## src/rtl/hazard_ctrl_if.sv

```systemverilog
// ---------------------------------------------------------------------------
// hazard_ctrl_if
// Purpose : groups the ID/EX/WB-side signals that the hazard controller
//           observes and the stall/flush controls it produces.
// Modports:
//   master - pipeline side: drives the ID/EX/WB inputs and reads the controls.
//   slave  - hazard_ctrl side: reads the pipeline inputs and drives the controls.
// Signals :
//   id_valid, id_rs, id_rt, id_uses_rt, id_wr_en, id_wr_addr, id_mem_to_reg,
//   ex_redirect, wb_wr_en, wb_wr_addr                          (pipeline -> ctrl)
//   stall_if, stall_id, flush_id, flush_ex, busy_regs,
//   stall_timeout, state                                        (ctrl -> pipeline)
// Handshake: there is no valid/ready pairing here.  Every input is sampled on
//   every rising clk edge.  id_valid qualifies the ID fields, and wb_wr_en
//   qualifies wb_wr_addr.  Control outputs are valid in the same cycle they
//   are produced.
// ---------------------------------------------------------------------------
interface hazard_ctrl_if #(
    parameter int NUM_REGS = 32,
    parameter int ADDR_W   = 5
);
    logic              id_valid;
    logic [ADDR_W-1:0] id_rs;
    logic [ADDR_W-1:0] id_rt;
    logic              id_uses_rt;
    logic              id_wr_en;
    logic [ADDR_W-1:0] id_wr_addr;
    logic              id_mem_to_reg;
    logic              ex_redirect;
    logic              wb_wr_en;
    logic [ADDR_W-1:0] wb_wr_addr;

    logic                stall_if;
    logic                stall_id;
    logic                flush_id;
    logic                flush_ex;
    logic [NUM_REGS-1:0] busy_regs;
    logic                stall_timeout;
    logic [1:0]          state;

    modport master (
        output id_valid, id_rs, id_rt, id_uses_rt, id_wr_en, id_wr_addr,
               id_mem_to_reg, ex_redirect, wb_wr_en, wb_wr_addr,
        input  stall_if, stall_id, flush_id, flush_ex, busy_regs,
               stall_timeout, state
    );

    modport slave (
        input  id_valid, id_rs, id_rt, id_uses_rt, id_wr_en, id_wr_addr,
               id_mem_to_reg, ex_redirect, wb_wr_en, wb_wr_addr,
        output stall_if, stall_id, flush_id, flush_ex, busy_regs,
               stall_timeout, state
    );
endinterface

```

## src/rtl/hazard_ctrl.sv

```systemverilog
// ---------------------------------------------------------------------------
// hazard_ctrl
// Purpose : pipeline hazard controller that sits beside the ID stage of a
//           5-stage MIPS core.  It keeps a per-register scoreboard of
//           in-flight writers and stalls IF/ID on RAW hazards.  While stalled
//           it injects a bubble into ID/EX.  When EX resolves a taken branch
//           or jump it squashes the wrong-path IF/ID instruction.
// Ports   :
//   clk   - rising-edge clock
//   reset - asynchronous, active-low reset
//   hz    - hazard_ctrl_if.slave, which carries the ID/EX/WB inputs and the
//           stall_if/stall_id/flush_id/flush_ex/busy_regs/stall_timeout/state
//           outputs
// Config  : define HAZARD_FWD_EN when full EX/MEM/WB forwarding exists.  In
//           that build only a load-use pair stalls, for exactly one cycle.
//           Without it, any pending writer of a source register stalls ID.
// State   : 00 RUN, 01 STALL, 10 FLUSH.  The state is visible on hz.state.
// ---------------------------------------------------------------------------
module hazard_ctrl #(
    parameter int NUM_REGS     = 32,
    parameter int ADDR_W       = 5,
    parameter int FLUSH_CYCLES = 1,
    parameter int MAX_STALL    = 15
) (
    input logic          clk,
    input logic          reset,
    hazard_ctrl_if.slave hz
);
    typedef enum logic [1:0] {
        ST_RUN   = 2'b00,
        ST_STALL = 2'b01,
        ST_FLUSH = 2'b10
    } state_e;

    localparam logic [NUM_REGS-1:0] ONE_HOT0 = NUM_REGS'(1);

    state_e              state_q, state_d;
    logic [1:0]          cnt_q [NUM_REGS];
    logic [1:0]          cnt_d [NUM_REGS];
    logic [3:0]          flush_cnt_q, flush_cnt_d;
    logic [7:0]          stall_cnt_q, stall_cnt_d;
    logic                timeout_q, timeout_d;
    logic [NUM_REGS-1:0] busy;
    logic [NUM_REGS-1:0] inc_vec, dec_vec;
    logic                hazard, issue, wb_dec;
    logic                stall_o, flush_id_o, flush_ex_o;

    // ---------------- scoreboard ----------------
    always_comb begin
        for (int i = 0; i < NUM_REGS; i++) begin
            busy[i] = (cnt_q[i] != 2'd0);
        end
    end

    // A squashed or stalled ID instruction never reaches EX, so it must not
    // be counted as a writer.
    assign issue   = hz.id_valid & ~stall_o & ~flush_id_o & hz.id_wr_en & (hz.id_wr_addr != '0);
    assign wb_dec  = hz.wb_wr_en & (hz.wb_wr_addr != '0);
    assign inc_vec = issue  ? (ONE_HOT0 << hz.id_wr_addr) : '0;
    assign dec_vec = wb_dec ? (ONE_HOT0 << hz.wb_wr_addr) : '0;

    always_comb begin
        for (int i = 0; i < NUM_REGS; i++) begin
            cnt_d[i] = cnt_q[i];
            case ({inc_vec[i], dec_vec[i]})
                2'b10:   if (cnt_q[i] != 2'd3) cnt_d[i] = cnt_q[i] + 2'd1;
                2'b01:   if (cnt_q[i] != 2'd0) cnt_d[i] = cnt_q[i] - 2'd1;
                default: cnt_d[i] = cnt_q[i];   // idle, or issue and WB cancel out
            endcase
        end
    end

    // ---------------- hazard detection ----------------
`ifdef HAZARD_FWD_EN
    // Forwarding covers every case except a load whose data arrives one
    // cycle too late for the instruction directly behind it.
    logic              ld_pending_q;
    logic [ADDR_W-1:0] ld_addr_q;

    always_ff @(posedge clk or negedge reset) begin
        if (!reset) begin
            ld_pending_q <= 1'b0;
            ld_addr_q    <= '0;
        end else begin
            ld_pending_q <= issue & hz.id_mem_to_reg;
            ld_addr_q    <= hz.id_wr_addr;
        end
    end

    assign hazard = hz.id_valid & ld_pending_q &
                    (((hz.id_rs != '0) & (hz.id_rs == ld_addr_q)) |
                     (hz.id_uses_rt & (hz.id_rt != '0) & (hz.id_rt == ld_addr_q)));
`else
    logic unused_mem_to_reg;
    assign unused_mem_to_reg = hz.id_mem_to_reg;

    assign hazard = hz.id_valid &
                    (((hz.id_rs != '0) & busy[hz.id_rs]) |
                     (hz.id_uses_rt & (hz.id_rt != '0) & busy[hz.id_rt]));
`endif

    // ---------------- FSM: state register ----------------
    always_ff @(posedge clk or negedge reset) begin
        if (!reset) begin
            state_q     <= ST_RUN;
            flush_cnt_q <= '0;
            stall_cnt_q <= '0;
            timeout_q   <= 1'b0;
            for (int i = 0; i < NUM_REGS; i++) cnt_q[i] <= 2'd0;
        end else begin
            state_q     <= state_d;
            flush_cnt_q <= flush_cnt_d;
            stall_cnt_q <= stall_cnt_d;
            timeout_q   <= timeout_d;
            for (int i = 0; i < NUM_REGS; i++) cnt_q[i] <= cnt_d[i];
        end
    end

    // ---------------- FSM: next state ----------------
    always_comb begin
        state_d     = state_q;
        flush_cnt_d = flush_cnt_q;
        case (state_q)
            ST_FLUSH: begin
                if (hz.ex_redirect) begin
                    flush_cnt_d = 4'(FLUSH_CYCLES);
                end else if (flush_cnt_q <= 4'd1) begin
                    state_d     = ST_RUN;
                    flush_cnt_d = 4'd0;
                end else begin
                    flush_cnt_d = flush_cnt_q - 4'd1;
                end
            end
            default: begin   // RUN and STALL behave the same way
                if (hz.ex_redirect) begin
                    state_d     = (FLUSH_CYCLES > 0) ? ST_FLUSH : ST_RUN;
                    flush_cnt_d = 4'(FLUSH_CYCLES);
                end else if (hazard) begin
                    state_d = ST_STALL;
                end else begin
                    state_d = ST_RUN;
                end
            end
        endcase

        stall_cnt_d = stall_o ? ((stall_cnt_q == 8'hFF) ? stall_cnt_q : stall_cnt_q + 8'd1) : 8'd0;
        timeout_d   = timeout_q | (stall_cnt_d >= 8'(MAX_STALL));
    end

    // ---------------- FSM: outputs ----------------
    // Held at 0 while reset is asserted, even if ex_redirect is high.
    always_comb begin
        stall_o    = 1'b0;
        flush_id_o = 1'b0;
        flush_ex_o = 1'b0;
        if (reset) begin
            case (state_q)
                ST_FLUSH: begin
                    flush_id_o = 1'b1;
                    flush_ex_o = hz.ex_redirect;
                end
                default: begin
                    if (hz.ex_redirect) begin
                        flush_id_o = 1'b1;
                        flush_ex_o = 1'b1;
                    end else if (hazard) begin
                        stall_o    = 1'b1;
                        flush_ex_o = 1'b1;
                    end
                end
            endcase
        end
    end

    assign hz.stall_if      = stall_o;
    assign hz.stall_id      = stall_o;
    assign hz.flush_id      = flush_id_o;
    assign hz.flush_ex      = flush_ex_o;
    assign hz.busy_regs     = busy;
    assign hz.stall_timeout = timeout_q;
    assign hz.state         = state_q;
endmodule

```

## src/flat_wrapper.sv

```systemverilog
// flat-port wrapper written by rule: the top's interface ports become plain ports
module hazard_ctrl_flat 
#(
    parameter int NUM_REGS     = 32,
    parameter int ADDR_W       = 5,
    parameter int FLUSH_CYCLES = 1,
    parameter int MAX_STALL    = 15
)
  (clk, reset, hz_id_valid, hz_id_rs, hz_id_rt, hz_id_uses_rt, hz_id_wr_en, hz_id_wr_addr, hz_id_mem_to_reg, hz_ex_redirect, hz_wb_wr_en, hz_wb_wr_addr, hz_stall_if, hz_stall_id, hz_flush_id, hz_flush_ex, hz_busy_regs, hz_stall_timeout, hz_state);
  hazard_ctrl_if #(.NUM_REGS(NUM_REGS), .ADDR_W(ADDR_W)) hz_i ();
  input logic clk;
  input logic reset;
  input wire logic [$bits(hz_i.id_valid)-1:0] hz_id_valid;
  input wire logic [$bits(hz_i.id_rs)-1:0] hz_id_rs;
  input wire logic [$bits(hz_i.id_rt)-1:0] hz_id_rt;
  input wire logic [$bits(hz_i.id_uses_rt)-1:0] hz_id_uses_rt;
  input wire logic [$bits(hz_i.id_wr_en)-1:0] hz_id_wr_en;
  input wire logic [$bits(hz_i.id_wr_addr)-1:0] hz_id_wr_addr;
  input wire logic [$bits(hz_i.id_mem_to_reg)-1:0] hz_id_mem_to_reg;
  input wire logic [$bits(hz_i.ex_redirect)-1:0] hz_ex_redirect;
  input wire logic [$bits(hz_i.wb_wr_en)-1:0] hz_wb_wr_en;
  input wire logic [$bits(hz_i.wb_wr_addr)-1:0] hz_wb_wr_addr;
  output wire logic [$bits(hz_i.stall_if)-1:0] hz_stall_if;
  output wire logic [$bits(hz_i.stall_id)-1:0] hz_stall_id;
  output wire logic [$bits(hz_i.flush_id)-1:0] hz_flush_id;
  output wire logic [$bits(hz_i.flush_ex)-1:0] hz_flush_ex;
  output wire logic [$bits(hz_i.busy_regs)-1:0] hz_busy_regs;
  output wire logic [$bits(hz_i.stall_timeout)-1:0] hz_stall_timeout;
  output wire logic [$bits(hz_i.state)-1:0] hz_state;
  assign hz_i.id_valid = hz_id_valid;
  assign hz_i.id_rs = hz_id_rs;
  assign hz_i.id_rt = hz_id_rt;
  assign hz_i.id_uses_rt = hz_id_uses_rt;
  assign hz_i.id_wr_en = hz_id_wr_en;
  assign hz_i.id_wr_addr = hz_id_wr_addr;
  assign hz_i.id_mem_to_reg = hz_id_mem_to_reg;
  assign hz_i.ex_redirect = hz_ex_redirect;
  assign hz_i.wb_wr_en = hz_wb_wr_en;
  assign hz_i.wb_wr_addr = hz_wb_wr_addr;
  assign hz_stall_if = hz_i.stall_if;
  assign hz_stall_id = hz_i.stall_id;
  assign hz_flush_id = hz_i.flush_id;
  assign hz_flush_ex = hz_i.flush_ex;
  assign hz_busy_regs = hz_i.busy_regs;
  assign hz_stall_timeout = hz_i.stall_timeout;
  assign hz_state = hz_i.state;
  hazard_ctrl #(.NUM_REGS(NUM_REGS), .ADDR_W(ADDR_W), .FLUSH_CYCLES(FLUSH_CYCLES), .MAX_STALL(MAX_STALL)) u_core (.clk(clk), .reset(reset), .hz(hz_i));
endmodule
```

## config.mk

```make
export PLATFORM = asap7
export DESIGN_NAME = hazard_ctrl_flat
export DESIGN_NICKNAME = d
export VERILOG_FILES = /design/src/rtl/hazard_ctrl_if.sv /design/src/rtl/hazard_ctrl.sv /design/src/flat_wrapper.sv
export SDC_FILE = /design/constraint.sdc
export NUM_CORES = 1
export LEC_CHECK = 0
export BUFFER_PORTS_ARGS = -buffer_cell BUFx2_ASAP7_75t_R
export CAP_MARGIN = 30
export CELL_PAD_IN_SITES_DETAIL_PLACEMENT = 0
export CELL_PAD_IN_SITES_GLOBAL_PLACEMENT = 1
export CORE_UTILIZATION = 39
export CORNER = WC
export CTS_BUF_LIST = BUFx8_ASAP7_75t_R
export CTS_CLUSTER_DIAMETER = 10
export CTS_CLUSTER_SIZE = 14
export DETAILED_ROUTE_END_ITERATION = 7
export PLACE_DENSITY_LB_ADDON = 0.1
export SLEW_MARGIN = 15
export SYNTH_ARGS = -nofsm -noshare
export SYNTH_HDL_FRONTEND = slang
export SYNTH_SLANG_ARGS = --single-unit
```

## constraint.sdc

```tcl
# times in ps, capacitances in fF
create_clock -name clk -period 980 [get_ports clk]
set_input_delay 49 -clock clk [delete_from_list [all_inputs] [get_ports clk]]
set_output_delay 49 -clock clk [all_outputs]
set_load 0.5 [all_outputs]
```

# After elaboration in Yosys (flattened, before gate mapping)
# Index checks and enable logic that the tools add are counted.
# Widths: inputs -> output; s select.
[totals]
register_bits = 79
inputBits = 28
out_inout_bits = 39
ram_bits = 0
wordCells = 510
latch_bits = 0
rom_bits = 0
n_memories = 0
[classes]
order_cmp = 4
n_div = 0
reduce_logical = 102
shifts = 2
eq_ne = 164
n_mul = 0
muxes = 123
add_sub_neg = 66
n_bitwise = 13
[op_table]
columns = ["operator", "count"]
rows = [
  ["$mux 2", 68],
  ["$ne 2x1->1 const B", 65],
  ["$reduce_bool 2->1", 65],
  ["$pmux 2 s2", 32],
  ["$reduce_and 3->1", 32],
  ["$eq 2x2->1 const B", 33],
  ["$ne 2x2->1 const B", 33],
  ["$add 2x1->2 const B", 32],
  ["$eq 2x1->1 const B", 32],
  ["$mux 32", 2],
  ["$shl 1x5->32 const A", 2],
  ["$sub 2x1->2 const B", 32],
  ["$reduce_bool 5->1", 4],
  ["$mux 4", 4],
  ["$mux 8", 2],
  ["$mux 1", 13],
  ["$lt 5x6->1 const B", 2],
  ["$bmux 1 s5", 2],
  ["$and 1x1->1", 9],
  ["$add 8x1->8 const B", 1],
  ["$eq 8x8->1 const B", 1],
  ["$ge 8x4->1 const B", 1],
  ["$le 4x1->1 const B", 1],
  ["$sub 4x1->4 const B", 1],
  ["other kinds (3)", 5],
]

# Longest topological paths before layout
# Gate-level depths: netlist of run 1.
[logic_depth]
ltp_word = 19
mapped_depth = 13
mapped_depth_nobuf = 10

# Worst setup path after synthesis of run 1
# OpenSTA, ideal clock, no wires.
[synth_timing]
kind = "reg-to-reg"
start = "register u_core.cnt_q[38] (netlist bit)"
end = "register u_core.cnt_q[23] (netlist bit)"
period_less_slack_ps = 672.9
setup_time_ps = 40.0
stages_incl_launch_ff = 13
path_buffers = 2
setup_slack_ps = 307.1
t_required_ps = 940.0
arrival_ps = 632.8
path_cell_list = "DFFASRHQNx1 > NAND2x2 > OA211x2 > OR4x1 > AO32x1 > OA221x2 > AOI22x1 > INVx2 > BUFx6f > BUFx3 > OR3x1 > AO21x1 > OAI21x1"
[synth_via]
elab_chain_cells = 19
word_cells_on_any_way = 26
classes_between = "eq/ne (4); mux (10); bitwise (9); reduce/logical (3)"
[synth_lines]
columns = ["element", "line_no", "text"]
rows = [
  ["from (decl)", "hazard_ctrl.sv:38", "logic [1:0] cnt_q [NUM_REGS];"],
  ["$reduce_bool 2->1 *", "hazard_ctrl.sv:51", "busy[i] = (cnt_q[i] != 2'd0);"],
  ["net hz_busy_regs[12]", "flat_wrapper.sv:27", "output wire logic [$bits(hz_i.busy_regs)-1:0] hz_busy_regs;"],
  ["$bmux 1 s5, on equally long branches", "hazard_ctrl.sv:98, hazard_ctrl.sv:99", ""],
  ["$mux 1, on equally long branches", "hazard_ctrl.sv:98, hazard_ctrl.sv:99", ""],
  ["$and 1x1->1, on equally long branches", "hazard_ctrl.sv:98, hazard_ctrl.sv:99", ""],
  ["$or 1x1->1 *", "hazard_ctrl.sv:98", "(((hz.id_rs != '0) & busy[hz.id_rs]) |"],
  ["$and 1x1->1 *", "hazard_ctrl.sv:97", "assign hazard = hz.id_valid &"],
  ["$mux 1 *", "hazard_ctrl.sv:166", "end else if (hazard) begin"],
  ["$mux 1 *", "hazard_ctrl.sv:163", "if (hz.ex_redirect) begin"],
  ["$mux 1 *", "hazard_ctrl.sv:157", "case (state_q)"],
  ["$mux 1 *", "hazard_ctrl.sv:156", "if (reset) begin"],
  ["$not 1->1 *", "hazard_ctrl.sv:57", "assign issue = hz.id_valid & ~stall_o & ~flush_id_o & hz.id_wr_en & (hz.id_wr_addr != '0);"],
  ["$and 1x1->1 * (4 in a row)", "hazard_ctrl.sv:57", ""],
  ["$mux 32 *", "hazard_ctrl.sv:59", "assign inc_vec = issue ? (ONE_HOT0 << hz.id_wr_addr) : '0;"],
  ["$eq 2x1->1 / $eq 2x2->1 (equally long branches)", "hazard_ctrl.sv:65", "case ({inc_vec[i], dec_vec[i]})"],
  ["$ne 2x1->1 (no line) / $reduce_bool 2->1 (equally long branches)", "n/a", ""],
  ["$reduce_and 3->1 (no line)", "n/a", ""],
]
# The timed path passes the listed nets; every way through them passes the cells marked *. The select of a mux whose other input is x is not followed.
# A chain may end at the register's enable or synchronous reset.

# Worst setup path in the final report of run 1
[layout_timing]
start = "register u_core.cnt_q[38] (netlist bit)"
end = "output hz_stall_if"
[layout_via]
elab_chain_cells = 10
word_cells_on_any_way = 13
classes_between = "mux (8); bitwise (4); reduce/logical (1)"
[layout_lines]
columns = ["element", "line_no", "text"]
rows = [
  ["$reduce_bool 2->1 *", "hazard_ctrl.sv:51", ""],
  ["$bmux 1 s5, on equally long branches", "hazard_ctrl.sv:98, hazard_ctrl.sv:99", ""],
  ["$mux 1, on equally long branches", "hazard_ctrl.sv:98, hazard_ctrl.sv:99", ""],
  ["$and 1x1->1, on equally long branches", "hazard_ctrl.sv:98, hazard_ctrl.sv:99", ""],
  ["$or 1x1->1 *", "hazard_ctrl.sv:98", ""],
  ["$and 1x1->1 *", "hazard_ctrl.sv:97", ""],
  ["$mux 1 *", "hazard_ctrl.sv:166", ""],
  ["$mux 1 *", "hazard_ctrl.sv:163", ""],
  ["$mux 1 *", "hazard_ctrl.sv:157", ""],
  ["$mux 1 *", "hazard_ctrl.sv:156", ""],
  ["to (decl)", "flat_wrapper.sv:23", "output wire logic [$bits(hz_i.stall_if)-1:0] hz_stall_if;"],
]
# Mark *: on every way between the ends. The rest lies on a longest branch, timed or not. The select of a mux whose other input is x is not followed.

==> flow_metrics.py, run 1 <==
metrics = {
    "power_and_ir_drop": {
        "finalPower_w": 0.000196,
        "power.static_leakage_nw": 1110,
        "vdd_drop_max_uv": 711,
        "powerDensity_nw_per_um2": 1860,
    },
    "clocking": {
        "cts-root-buf": "BUFx8",
        "clk_pin_slew_ps": 29,
        "clockBufferDepth": 2,
        "h-tree-depth": 3,
        "clk_latency_ps": 80,
        "cts_tree": "built",
        "numCtsBuffers": 9,
        "postCtsSetupBuffers": 0,
        "cts.sinks": 77,
    },
    "route": {
        "vias": 7588,
        "wl_per_cell_um": 2.35,
        "top_layer_used": "M5",
        "wl_m2_um": 912,
        "postRouteAntennaNets": 0,
        "firstDrtPassIters": 4,
        "drc": 0,
        "routed_wirelength_mm": 2.35,
        "drt_iter0_drc": 176,
        "wl_m4_um": 195,
        "via_per_inst": 7.59,
        "wl_m3_mm": 1.19,
    },
    "cells_and_area": {
        "drive_gt1_frac": 0.235,
        "area_growth_pct": 11.3,
        "fin_area_um2": 105,
        "num_antenna_cells": 0,
        "postLayoutCoreUtil": 0.441,
        "fin_nets": 909,
    },
    "placement": {
        "place_ws_ps": 190,
        "postPlaceCellArea_um2": 103,
        "dp_hpwl_mm": 1.81,
        "gp_congestion": 0.556,
        "port_buffers": 64,
    },
    "setup_path": {
        "end_kind": "primary output",
        "cp.arrival_ps": 727,
        "required_ps": 931,
        "startpoint_type": "flip-flop",
        "critical_path_class": "flip-flop to primary output",
        "reg2reg_depth": 11,
        "path_max_fanout": 52,
    },
    "synthesis": {
        "synth_area_leaders": "DFFASRHQNx1 31%, OAI21x1 7.0%, NAND2x1 6.5%",
        "yosysMostFrequentCell": "INVx1",
        "synth_cell_types": 40,
        "synth_seq_area_share": 0.308,
        "ys.flop_type": "DFFASRHQNx1",
        "synth_common_cells": "86 x INVx1, 77 x DFFASRHQNx1, 70 x NAND2x1",
        "syn-mean-instance-area_um2": 0.123,
        "syn-instance-count": 773,
        "async_flop_share": 1.00,
        "synth.cell_area_um2": 94.8,
        "yosysWarnings": 1,
        "yosysTopAreaCellShare": 0.308,
        "synth_seq_cells": 77,
        "synth.largest_area_cell": "DFFASRHQNx1",
    },
    "sta": {
        "max_slew_margin": 0.207,
        "worst_slew_pin_slew_ps": 254,
        "slew_viol_final": 0,
        "finalSetupViolCount": 0,
        "setup_ws_ps": 204,
        "rsz0062_at_grt": "false",
        "clock.fmax_ghz": 1.29,
        "min_period_ps": 776,
        "fin_setup_tns_ps": 0,
        "fin_worst_skew_ps": 6.48,
        "hold_viol": 0,
        "fin_crit_sh": 0.792,
    },
    "worst_hold_path": {
        "hold_class": "input port to async pin",
    },
    "floorplan": {
        "die_area_um2": 309,
        "rows": 57,
        "core_um2": 239,
        "io_pins": 67,
        "die_y_um": 17.6,
        "die_w_um": 17.6,
        "start_util": 0.396,
    },
    "global_routing": {
        "grt_pass1_vias": 6908,
        "grt_remaining_overflow": 0,
        "grt_pass1_wl_mm": 3.56,
        "grt.total_usage": 0.0919,
        "grt_max_degree": 53,
    },
    "run": {
        "cap_viol_max_count": 0,
    },
    "run_status": {
        "status": "completed",
    },
}
==> state kept, by name (all words and copies together), names as in the netlist <==
register                 count
u_core.cnt_q                62
u_core.flush_cnt_q           4
u_core.hz.stall_timeout      1
u_core.hz.state              2
u_core.stall_cnt_q           8
==> area by class of cell <==
cell class / instances / area [um2]
Fill cell: 1249 / 134
Inverter: 89 / 3.97
Clock buffer: 12 / 2.10
Multi-Input combinational cell: 556 / 57.6
Sequential cell: 77 / 29.2
Tap cell: 114 / 3.32
Clock inverter: 4 / 0.685
Timing Repair Buffer: 70 / 5.18
Tie cell: 78 / 3.41
==> cell usage in the layout (no fill, tap or decap), types with 43 or more instances in the layout <==
master and count:
AND3x1 61, OR4x1 43, DFFASRHQNx1 77, NAND2x1 70
TIEHIx1 77, OR3x1 45, AO21x1 58, INVx1 86
OAI21x1 57, BUFx2 67
==> final timing paths <==
check | from | to | slack [ps]
worst min-delay path | reset | u_core.flush_cnt_q[1] | 14
worst max-delay path | u_core.cnt_q[38] | hz_stall_if | 204
min in group clk | hz_ex_redirect | u_core.flush_cnt_q[3] | 17
worst min register to register | u_core.cnt_q[55] | u_core.cnt_q[55] | 86
worst max register to register | u_core.cnt_q[38] | u_core.cnt_q[16] | 217
max in group asynchronous | reset | u_core.cnt_q[1] | 775
==> critical path, stage by stage, from the launching register on <==
cell and delay [ps]:
DFFASRHQNx1 130, NAND2x2 34, OA211x2 55, OR4x1 56, AO32x1 52, OA221x2 62, AOI22x1 38, INVx4 68
BUFx2 92, BUFx2 49
==> report_power, final <==
group          leakage, nW  internal [W]  switching [W]
combinational          860     0.0000219      0.0000259
clock                 48.0     0.0000350      0.0000313
sequential             201     0.0000685      0.0000119
total                 1110      0.000125      0.0000692
==> cell families (layout without fill, tap and decap cells) <==
kind of cell              count (synthesis)  after routing  share of synthesized area
buffers and inverters                   138            175                     0.0832
AOI/OAI and AO/OA                       222            222                      0.266
xor gates and xnor gates                  6              6                     0.0102
other                                     2             78                   0.000923
DFF                                      77             77                      0.308
and+or+nand+nor                         328            328                      0.332
==> what timing repair did <==
action | 4_1_cts | 5_1_grt
endpoints found under the setup margin | 0 | 0
hold endpoints to repair | 7 | 0
hold buffers | 2 | 0
gates resized for setup | 0 | 0
==> metal layers <==
| layer | track usage | up-vias |
|---|---|---|
| M7 | 0 | - |
| M6 | 0 | 0 |
| M5 | 0.0193 | 0 |
| M4 | 0.0268 | 48 |
| M3 | 0.191 | 415 |
| M2 | 0.210 | 4255 |
| M1 | - | 2870 |
==> through the flow <==
step,hold slack (ps),std cells
after floorplan,20.8,849
after global placement,82.2,982
after detailed placement,80.1,982
after CTS,15.7,1000
after global routing,18.1,1000
final,14.1,1000
No activity file was read; power rests on OpenSTA's default activity.
==> run 2, diff against run 1 <==
==> constraint.sdc (replaced) <==
# times in ps, capacitances in fF
create_clock -name clk -period 710 [get_ports clk]
set_input_delay 35.5 -clock clk [delete_from_list [all_inputs] [get_ports clk]]
set_output_delay 35.5 -clock clk [all_outputs]
set_load 0.5 [all_outputs]
==> run 2 against run 1 <==
  * Cell count up 3.0%
  * Clock skew down 0.62 ps
  * Combinational power rose by 53%
  * Utilization is 0.90 points higher
  * Largest cell class unchanged
  * Worst setup slack worse by 190 ps
  * Critical path type is now flip-flop to flip-flop
  * Global-route usage increased by 0.27 points
  * Clock-buffer cell count is 3 lower
  * Register-to-register slack worse by 200 ps
  * Sequential share of layout area shrank 0.55 points
  * Largest power group unchanged
  * Power increased by 35%
  * First-iteration DRC count shrank 37%
  * Wire length is 1.6% higher
==> flow_metrics.py, run 2 (same netlist as run 1, synthesis figures left out) <==
metrics = {
    "sta": {
        "whs_ps": 2.34,
        "fin_crit_sh": 0.976,
        "setup_ws_ps": 17.1,
        "fin_setup_tns_ps": 0,
        "clock.fmax_ghz": 1.44,
        "slew_viol_final": 0,
        "rsz0062_at_grt": "false",
        "hold_viol": 0,
        "worst_slew_pin_slew_ps": 240,
        "min_period_ps": 693,
        "fin_worst_skew_ps": 5.86,
        "finalSetupViolCount": 0,
        "max_slew_margin": 0.252,
    },
    "worst_hold_path": {
        "whs_path_depth": 3,
        "hold_class": "input port to flip-flop",
    },
    "route": {
        "wl_per_cell_um": 2.31,
        "routed_wirelength_mm": 2.38,
        "drc": 0,
        "drt_iter0_drc": 111,
        "via_per_inst": 7.47,
        "postRouteAntennaNets": 0,
        "firstDrtPassIters": 3,
        "vias": 7694,
    },
    "cells_and_area": {
        "layout_commonest_cell": "BUFx2",
        "reg.largest.list": "u_core.cnt_q (62), u_core.stall_cnt_q (8), u_core.flush_cnt_q (4)",
        "drive_gt1_frac": 0.260,
        "top_register": "u_core.cnt_q",
        "num_antenna_cells": 0,
        "fillers": 1292,
        "fin_area_um2": 108,
        "fin_nets": 939,
        "area_growth_pct": 13.5,
        "post_layout_nonfiller_instances": 1030,
        "layout_common_cells": "93 x BUFx2, 86 x INVx1, 77 x DFFASRHQNx1, 77 x TIEHIx1, 70 x NAND2x1",
        "largest_reg_flops": 62,
    },
    "global_routing": {
        "grt_pass1_wl_mm": 3.67,
        "grt.total_usage": 0.0946,
        "grt_remaining_overflow": 0,
        "grt_pass1_vias": 7109,
        "grt_max_degree": 79,
    },
    "placement": {
        "post-place-cells": 1013,
        "gp_congestion": 0.571,
        "postPlaceCellArea_um2": 105,
        "place_ws_ps": 1.88,
        "dp_hpwl_mm": 1.85,
        "port_buffers": 64,
    },
    "floorplan": {
        "die_w_um": 17.6,
        "die_y_um": 17.6,
        "start_util": 0.396,
        "io_pins": 67,
        "die_area_um2": 309,
        "core_um2": 239,
        "rows": 57,
    },
    "setup_path": {
        "reg2reg_depth": 10,
        "path_max_fanout": 17,
        "startpoint_type": "flip-flop",
        "end_kind": "flip-flop",
        "cp.arrival_ps": 745,
        "critical_path_class": "flip-flop to flip-flop",
        "required_ps": 762,
    },
    "power_and_ir_drop": {
        "vdd_drop_max_uv": 1210,
        "powerDensity_nw_per_um2": 2460,
        "power.static_leakage_nw": 1160,
    },
    "clocking": {
        "h-tree-depth": 3,
        "numCtsBuffers": 9,
        "cts.sinks": 77,
        "clk_latency_ps": 80,
        "clockBufferDepth": 2,
        "clk_pin_slew_ps": 28,
        "cts-root-buf": "BUFx8",
        "cts_tree": "built",
    },
    "run_status": {
        "status": "completed",
    },
    "run": {
        "cap_viol_max_count": 0,
    },
}
run 2: cell types whose count changed in the layout (fill, tap and decap cells not counted), sizes merged:
cell,before,now
BUF,82,109
INV,92,95
run 2: area by class of cell:
class / count / area [um2] / share of cell area
clock inverters: 7 / 0.933 / 0.00867
flip-flops and latches: 77 / 29.2 / 0.271
multi-input cells: 556 / 57.6 / 0.535
repair buffers: 100 / 7.60 / 0.0706
inverters: 89 / 3.97 / 0.0369
well taps: 114 / 3.32 / 0.0309
clock buffers: 9 / 1.57 / 0.0146
tie cells: 78 / 3.41 / 0.0317
run 2: final timing paths:
kind,slack [ps],to,from
setup / recovery,17,u_core.cnt_q[36],u_core.cnt_q[39]
hold / removal,2,u_core.flush_cnt_q[3],hz_ex_redirect
setup reg to reg,17,u_core.cnt_q[36],u_core.cnt_q[39]
hold reg to reg,88,u_core.cnt_q[55],u_core.cnt_q[55]
max in group asynchronous,619,u_core.cnt_q[38],reset
min in group asynchronous,24,u_core.flush_cnt_q[1],reset
run 2: routing by layer:
| metal | share of wire | vias to the layer above | routed length (um) | GRT usage |
|---|---|---|---|---|
| M1 | - | 2930 | - | - |
| M2 | 0.40 | 4337 | 957 | 0.223 |
| M3 | 0.50 | 374 | 1190 | 0.192 |
| M4 | 0.074 | 49 | 176 | 0.0230 |
| M5 | 0.026 | 2 | 63 | 0.0230 |
| M6 | 0 | 2 | 0 | 0 |
| M7 | 0 | - | 0 | 0 |
run 2: timing repair:
item	in CTS	in global routing
hold buffers	1	0
endpoints found under the hold margin	2	0
setup buffers	0	0
resized for setup	0	0
run 2: per-stage QoR:
stage	power (W)	util
floorplan	0.000168	-
global placement	0.000182	0.439
detailed placement	0.000183	0.439
CTS	0.000266	0.450
global route	0.000275	0.450
finish	0.000265	0.450
run 2: report_power, final:
part	switching (W)	internal [W]	leakage [nW]
clock network	0.0000442	0.0000389	42.0
logic	0.0000405	0.0000329	922
registers	0.0000126	0.0000946	201
run 2: worst max-delay path, cell delays in order, from the launching register on:
cell and delay, ps:
DFFASRHQNx1 112, NAND2x2 30, OA211x2 53, OR4x1 56, AO32x1 52, OA221x2 63, AOI22x1 39, BUFx2 88
AND5x1 77, AND5x1 61, AO221x1 31
==> run 3, diff against run 2 <==
--- a/config.mk
+++ b/config.mk
@@ -5,16 +5,16 @@
 export SDC_FILE = /design/constraint.sdc
 export NUM_CORES = 1
 export LEC_CHECK = 0
-export BUFFER_PORTS_ARGS = -buffer_cell BUFx2_ASAP7_75t_R
 export CAP_MARGIN = 30
-export CELL_PAD_IN_SITES_DETAIL_PLACEMENT = 0
-export CELL_PAD_IN_SITES_GLOBAL_PLACEMENT = 1
+export CELL_PAD_IN_SITES_DETAIL_PLACEMENT = 2
+export CELL_PAD_IN_SITES_GLOBAL_PLACEMENT = 2
 export CORE_UTILIZATION = 39
 export CORNER = WC
 export CTS_BUF_LIST = BUFx8_ASAP7_75t_R
 export CTS_CLUSTER_DIAMETER = 10
 export CTS_CLUSTER_SIZE = 14
 export DETAILED_ROUTE_END_ITERATION = 7
+export DONT_BUFFER_PORTS = 1
 export PLACE_DENSITY_LB_ADDON = 0.1
 export SLEW_MARGIN = 15
 export SYNTH_ARGS = -nofsm -noshare
==> constraint.sdc (replaced) <==
# times in ps, capacitances in fF
create_clock -name clk -period 790 [get_ports clk]
set_input_delay 39.5 -clock clk [delete_from_list [all_inputs] [get_ports clk]]
set_output_delay 39.5 -clock clk [all_outputs]
set_load 0.5 [all_outputs]
==> run 3 against run 2 <==
  * First-iteration DRC count grew 47%
  * Non-clock buffer count down 86
  * Clock-buffer cell count unchanged
  * Critical path depth rose by 1
  * Largest cell class unchanged
  * The run now ends with negative hold slack unresolved
  * Design area down 6.0%
  * Worst setup slack gained 25 ps
  * Fmax shrank 7.3%
==> flow_metrics.py, run 3 (same netlist as run 1, synthesis figures left out) <==
metrics = {
    "route": {
        "drt_iter0_drc": 163,
        "vias": 7435,
        "wl_m4_um": 230,
        "wl_m2_um": 953,
        "routed_wirelength_mm": 2.57,
        "wl_m3_mm": 1.32,
        "via_per_inst": 7.88,
        "firstDrtPassIters": 4,
        "postRouteAntennaNets": 0,
        "drc": 0,
        "wl_per_cell_um": 2.72,
    },
    "setup_path": {
        "worst_path_max_delay_cell": "DFFASRHQNx1",
        "crit_chain": "NAND2x2 > OA211x2 > OR4x1 > AO32x1 > OA221x2 > AOI22x1 > BUFx2 > AND5x1 > AND5x1 > BUFx2 > AO221x1",
        "critPathBufInv": 2,
        "path_delay_family": "simple AND/OR/NAND/NOR gates",
        "critical_path_class": "flip-flop to flip-flop",
        "end_kind": "flip-flop",
        "cp.arrival_ps": 798,
        "path_max_fanout": 17,
        "slowest_delay_ps": 128,
        "startpoint_type": "flip-flop",
        "required_ps": 840,
    },
    "cells_and_area": {
        "layout_commonest_cell": "INVx1",
        "reg.largest.list": "u_core.cnt_q (62), u_core.stall_cnt_q (8), u_core.flush_cnt_q (4)",
        "drive_gt1_frac": 0.183,
        "top_register": "u_core.cnt_q",
        "num_antenna_cells": 0,
        "largest_reg_flops": 62,
        "layout_common_cells": "86 x INVx1, 77 x DFFASRHQNx1, 77 x TIEHIx1",
        "area_growth_pct": 6.76,
        "fillers": 1505,
        "fin_area_um2": 101,
        "fin_nets": 853,
    },
    "sta": {
        "whs_ps": -2.61,
        "min_period_ps": 748,
        "fin_worst_skew_ps": 5.71,
        "finalSetupViolCount": 0,
        "fin_crit_sh": 0.946,
        "clock.fmax_ghz": 1.34,
        "max_slew_margin": 0.194,
        "rsz0062_at_grt": "false",
        "worst_slew_pin_slew_ps": 258,
        "hold_viol": 2,
        "slew_viol_final": 0,
        "fin_setup_tns_ps": 0,
    },
    "floorplan": {
        "start_util": 0.396,
        "die_y_um": 17.6,
        "core_um2": 239,
        "die_w_um": 17.6,
        "io_pins": 67,
        "rows": 57,
        "die_area_um2": 309,
    },
    "placement": {
        "gp_congestion": 0.566,
        "postPlaceCellArea_um2": 98.1,
        "dp_hpwl_mm": 1.99,
        "port_buffers": 0,
    },
    "run": {
        "cap_viol_max_count": 0,
    },
    "power_and_ir_drop": {
        "power.static_leakage_nw": 1040,
        "vdd_drop_max_uv": 1030,
        "powerDensity_nw_per_um2": 2230,
    },
    "clocking": {
        "numCtsBuffers": 9,
        "cts-root-buf": "BUFx8",
        "h-tree-depth": 3,
        "cts_tree": "built",
        "clk_latency_ps": 80,
        "clk_pin_slew_ps": 27,
        "clockBufferDepth": 2,
        "hold_buffers": 8,
        "postCtsSetupBuffers": 0,
        "cts.sinks": 77,
    },
    "global_routing": {
        "grt.total_usage": 0.101,
        "grt_max_degree": 78,
        "grt_remaining_overflow": 0,
        "grt_pass1_vias": 7169,
        "grt_pass1_wl_mm": 3.91,
    },
    "run_status": {
        "status": "complete, but fails checks",
        "violations": "negative hold slack",
    },
    "worst_hold_path": {
        "hold_class": "input port to async pin",
    },
}
run 3: area by class of cell:
cell class / count / area, um2 / share of cell area
Multi-Input combinational cell: 556 / 57.6 / 0.569
Sequential cell: 77 / 29.2 / 0.289
Inverter: 89 / 3.97 / 0.0392
Tie cell: 78 / 3.41 / 0.0337
Tap cell: 114 / 3.32 / 0.0329
Clock buffer: 9 / 1.57 / 0.0156
Timing Repair Buffer: 14 / 1.28 / 0.0127
Clock inverter: 7 / 0.816 / 0.00807
run 3: stage by stage:
stage               utilization  std cells  hold slack (ps)  setup slack, ps  power [W]
detailed placement        0.410        920             13.6             69.5   0.000153
finish                    0.423        944            -2.61             42.3   0.000225
global route              0.423        944             2.02             21.5   0.000234
CTS                       0.423        944             6.72             41.7   0.000226
floorplan                     -        849             11.3              117   0.000151
global placement          0.410        920             13.6             75.4   0.000151
run 3: final timing paths:
path | startpoint | endpoint | slack [ps] | cells after the start
worst min register to register | u_core.cnt_q[55] | u_core.cnt_q[55] | 88 | 1
worst max-delay path | u_core.cnt_q[38] | u_core.cnt_q[36] | 42 | 11
worst max register to register | u_core.cnt_q[38] | u_core.cnt_q[36] | 42 | 11
max in group asynchronous | reset | u_core.cnt_q[2] | 722 | 2
min in group clk | hz_id_valid | u_core.hz.state[0] | 13 | 3
worst min-delay path | reset | u_core.flush_cnt_q[3] | -3 | 2
run 3: power by group:
group / internal (W) / leakage [nW] / total (W) / switching [W]
combinational: 0.0000245 / 798 / 0.0000535 / 0.0000282
clock: 0.0000339 / 39.1 / 0.0000719 / 0.0000380
sequential: 0.0000850 / 201 / 0.0000999 / 0.0000147
total: 0.000143 / 1040 / 0.000225 / 0.0000809
run 3: per-layer routing:
metal  track usage  share of wire
M7               0              0
M2           0.221           0.37
M3           0.216           0.51
M4          0.0349          0.089
M6               0              0
M5          0.0219          0.026
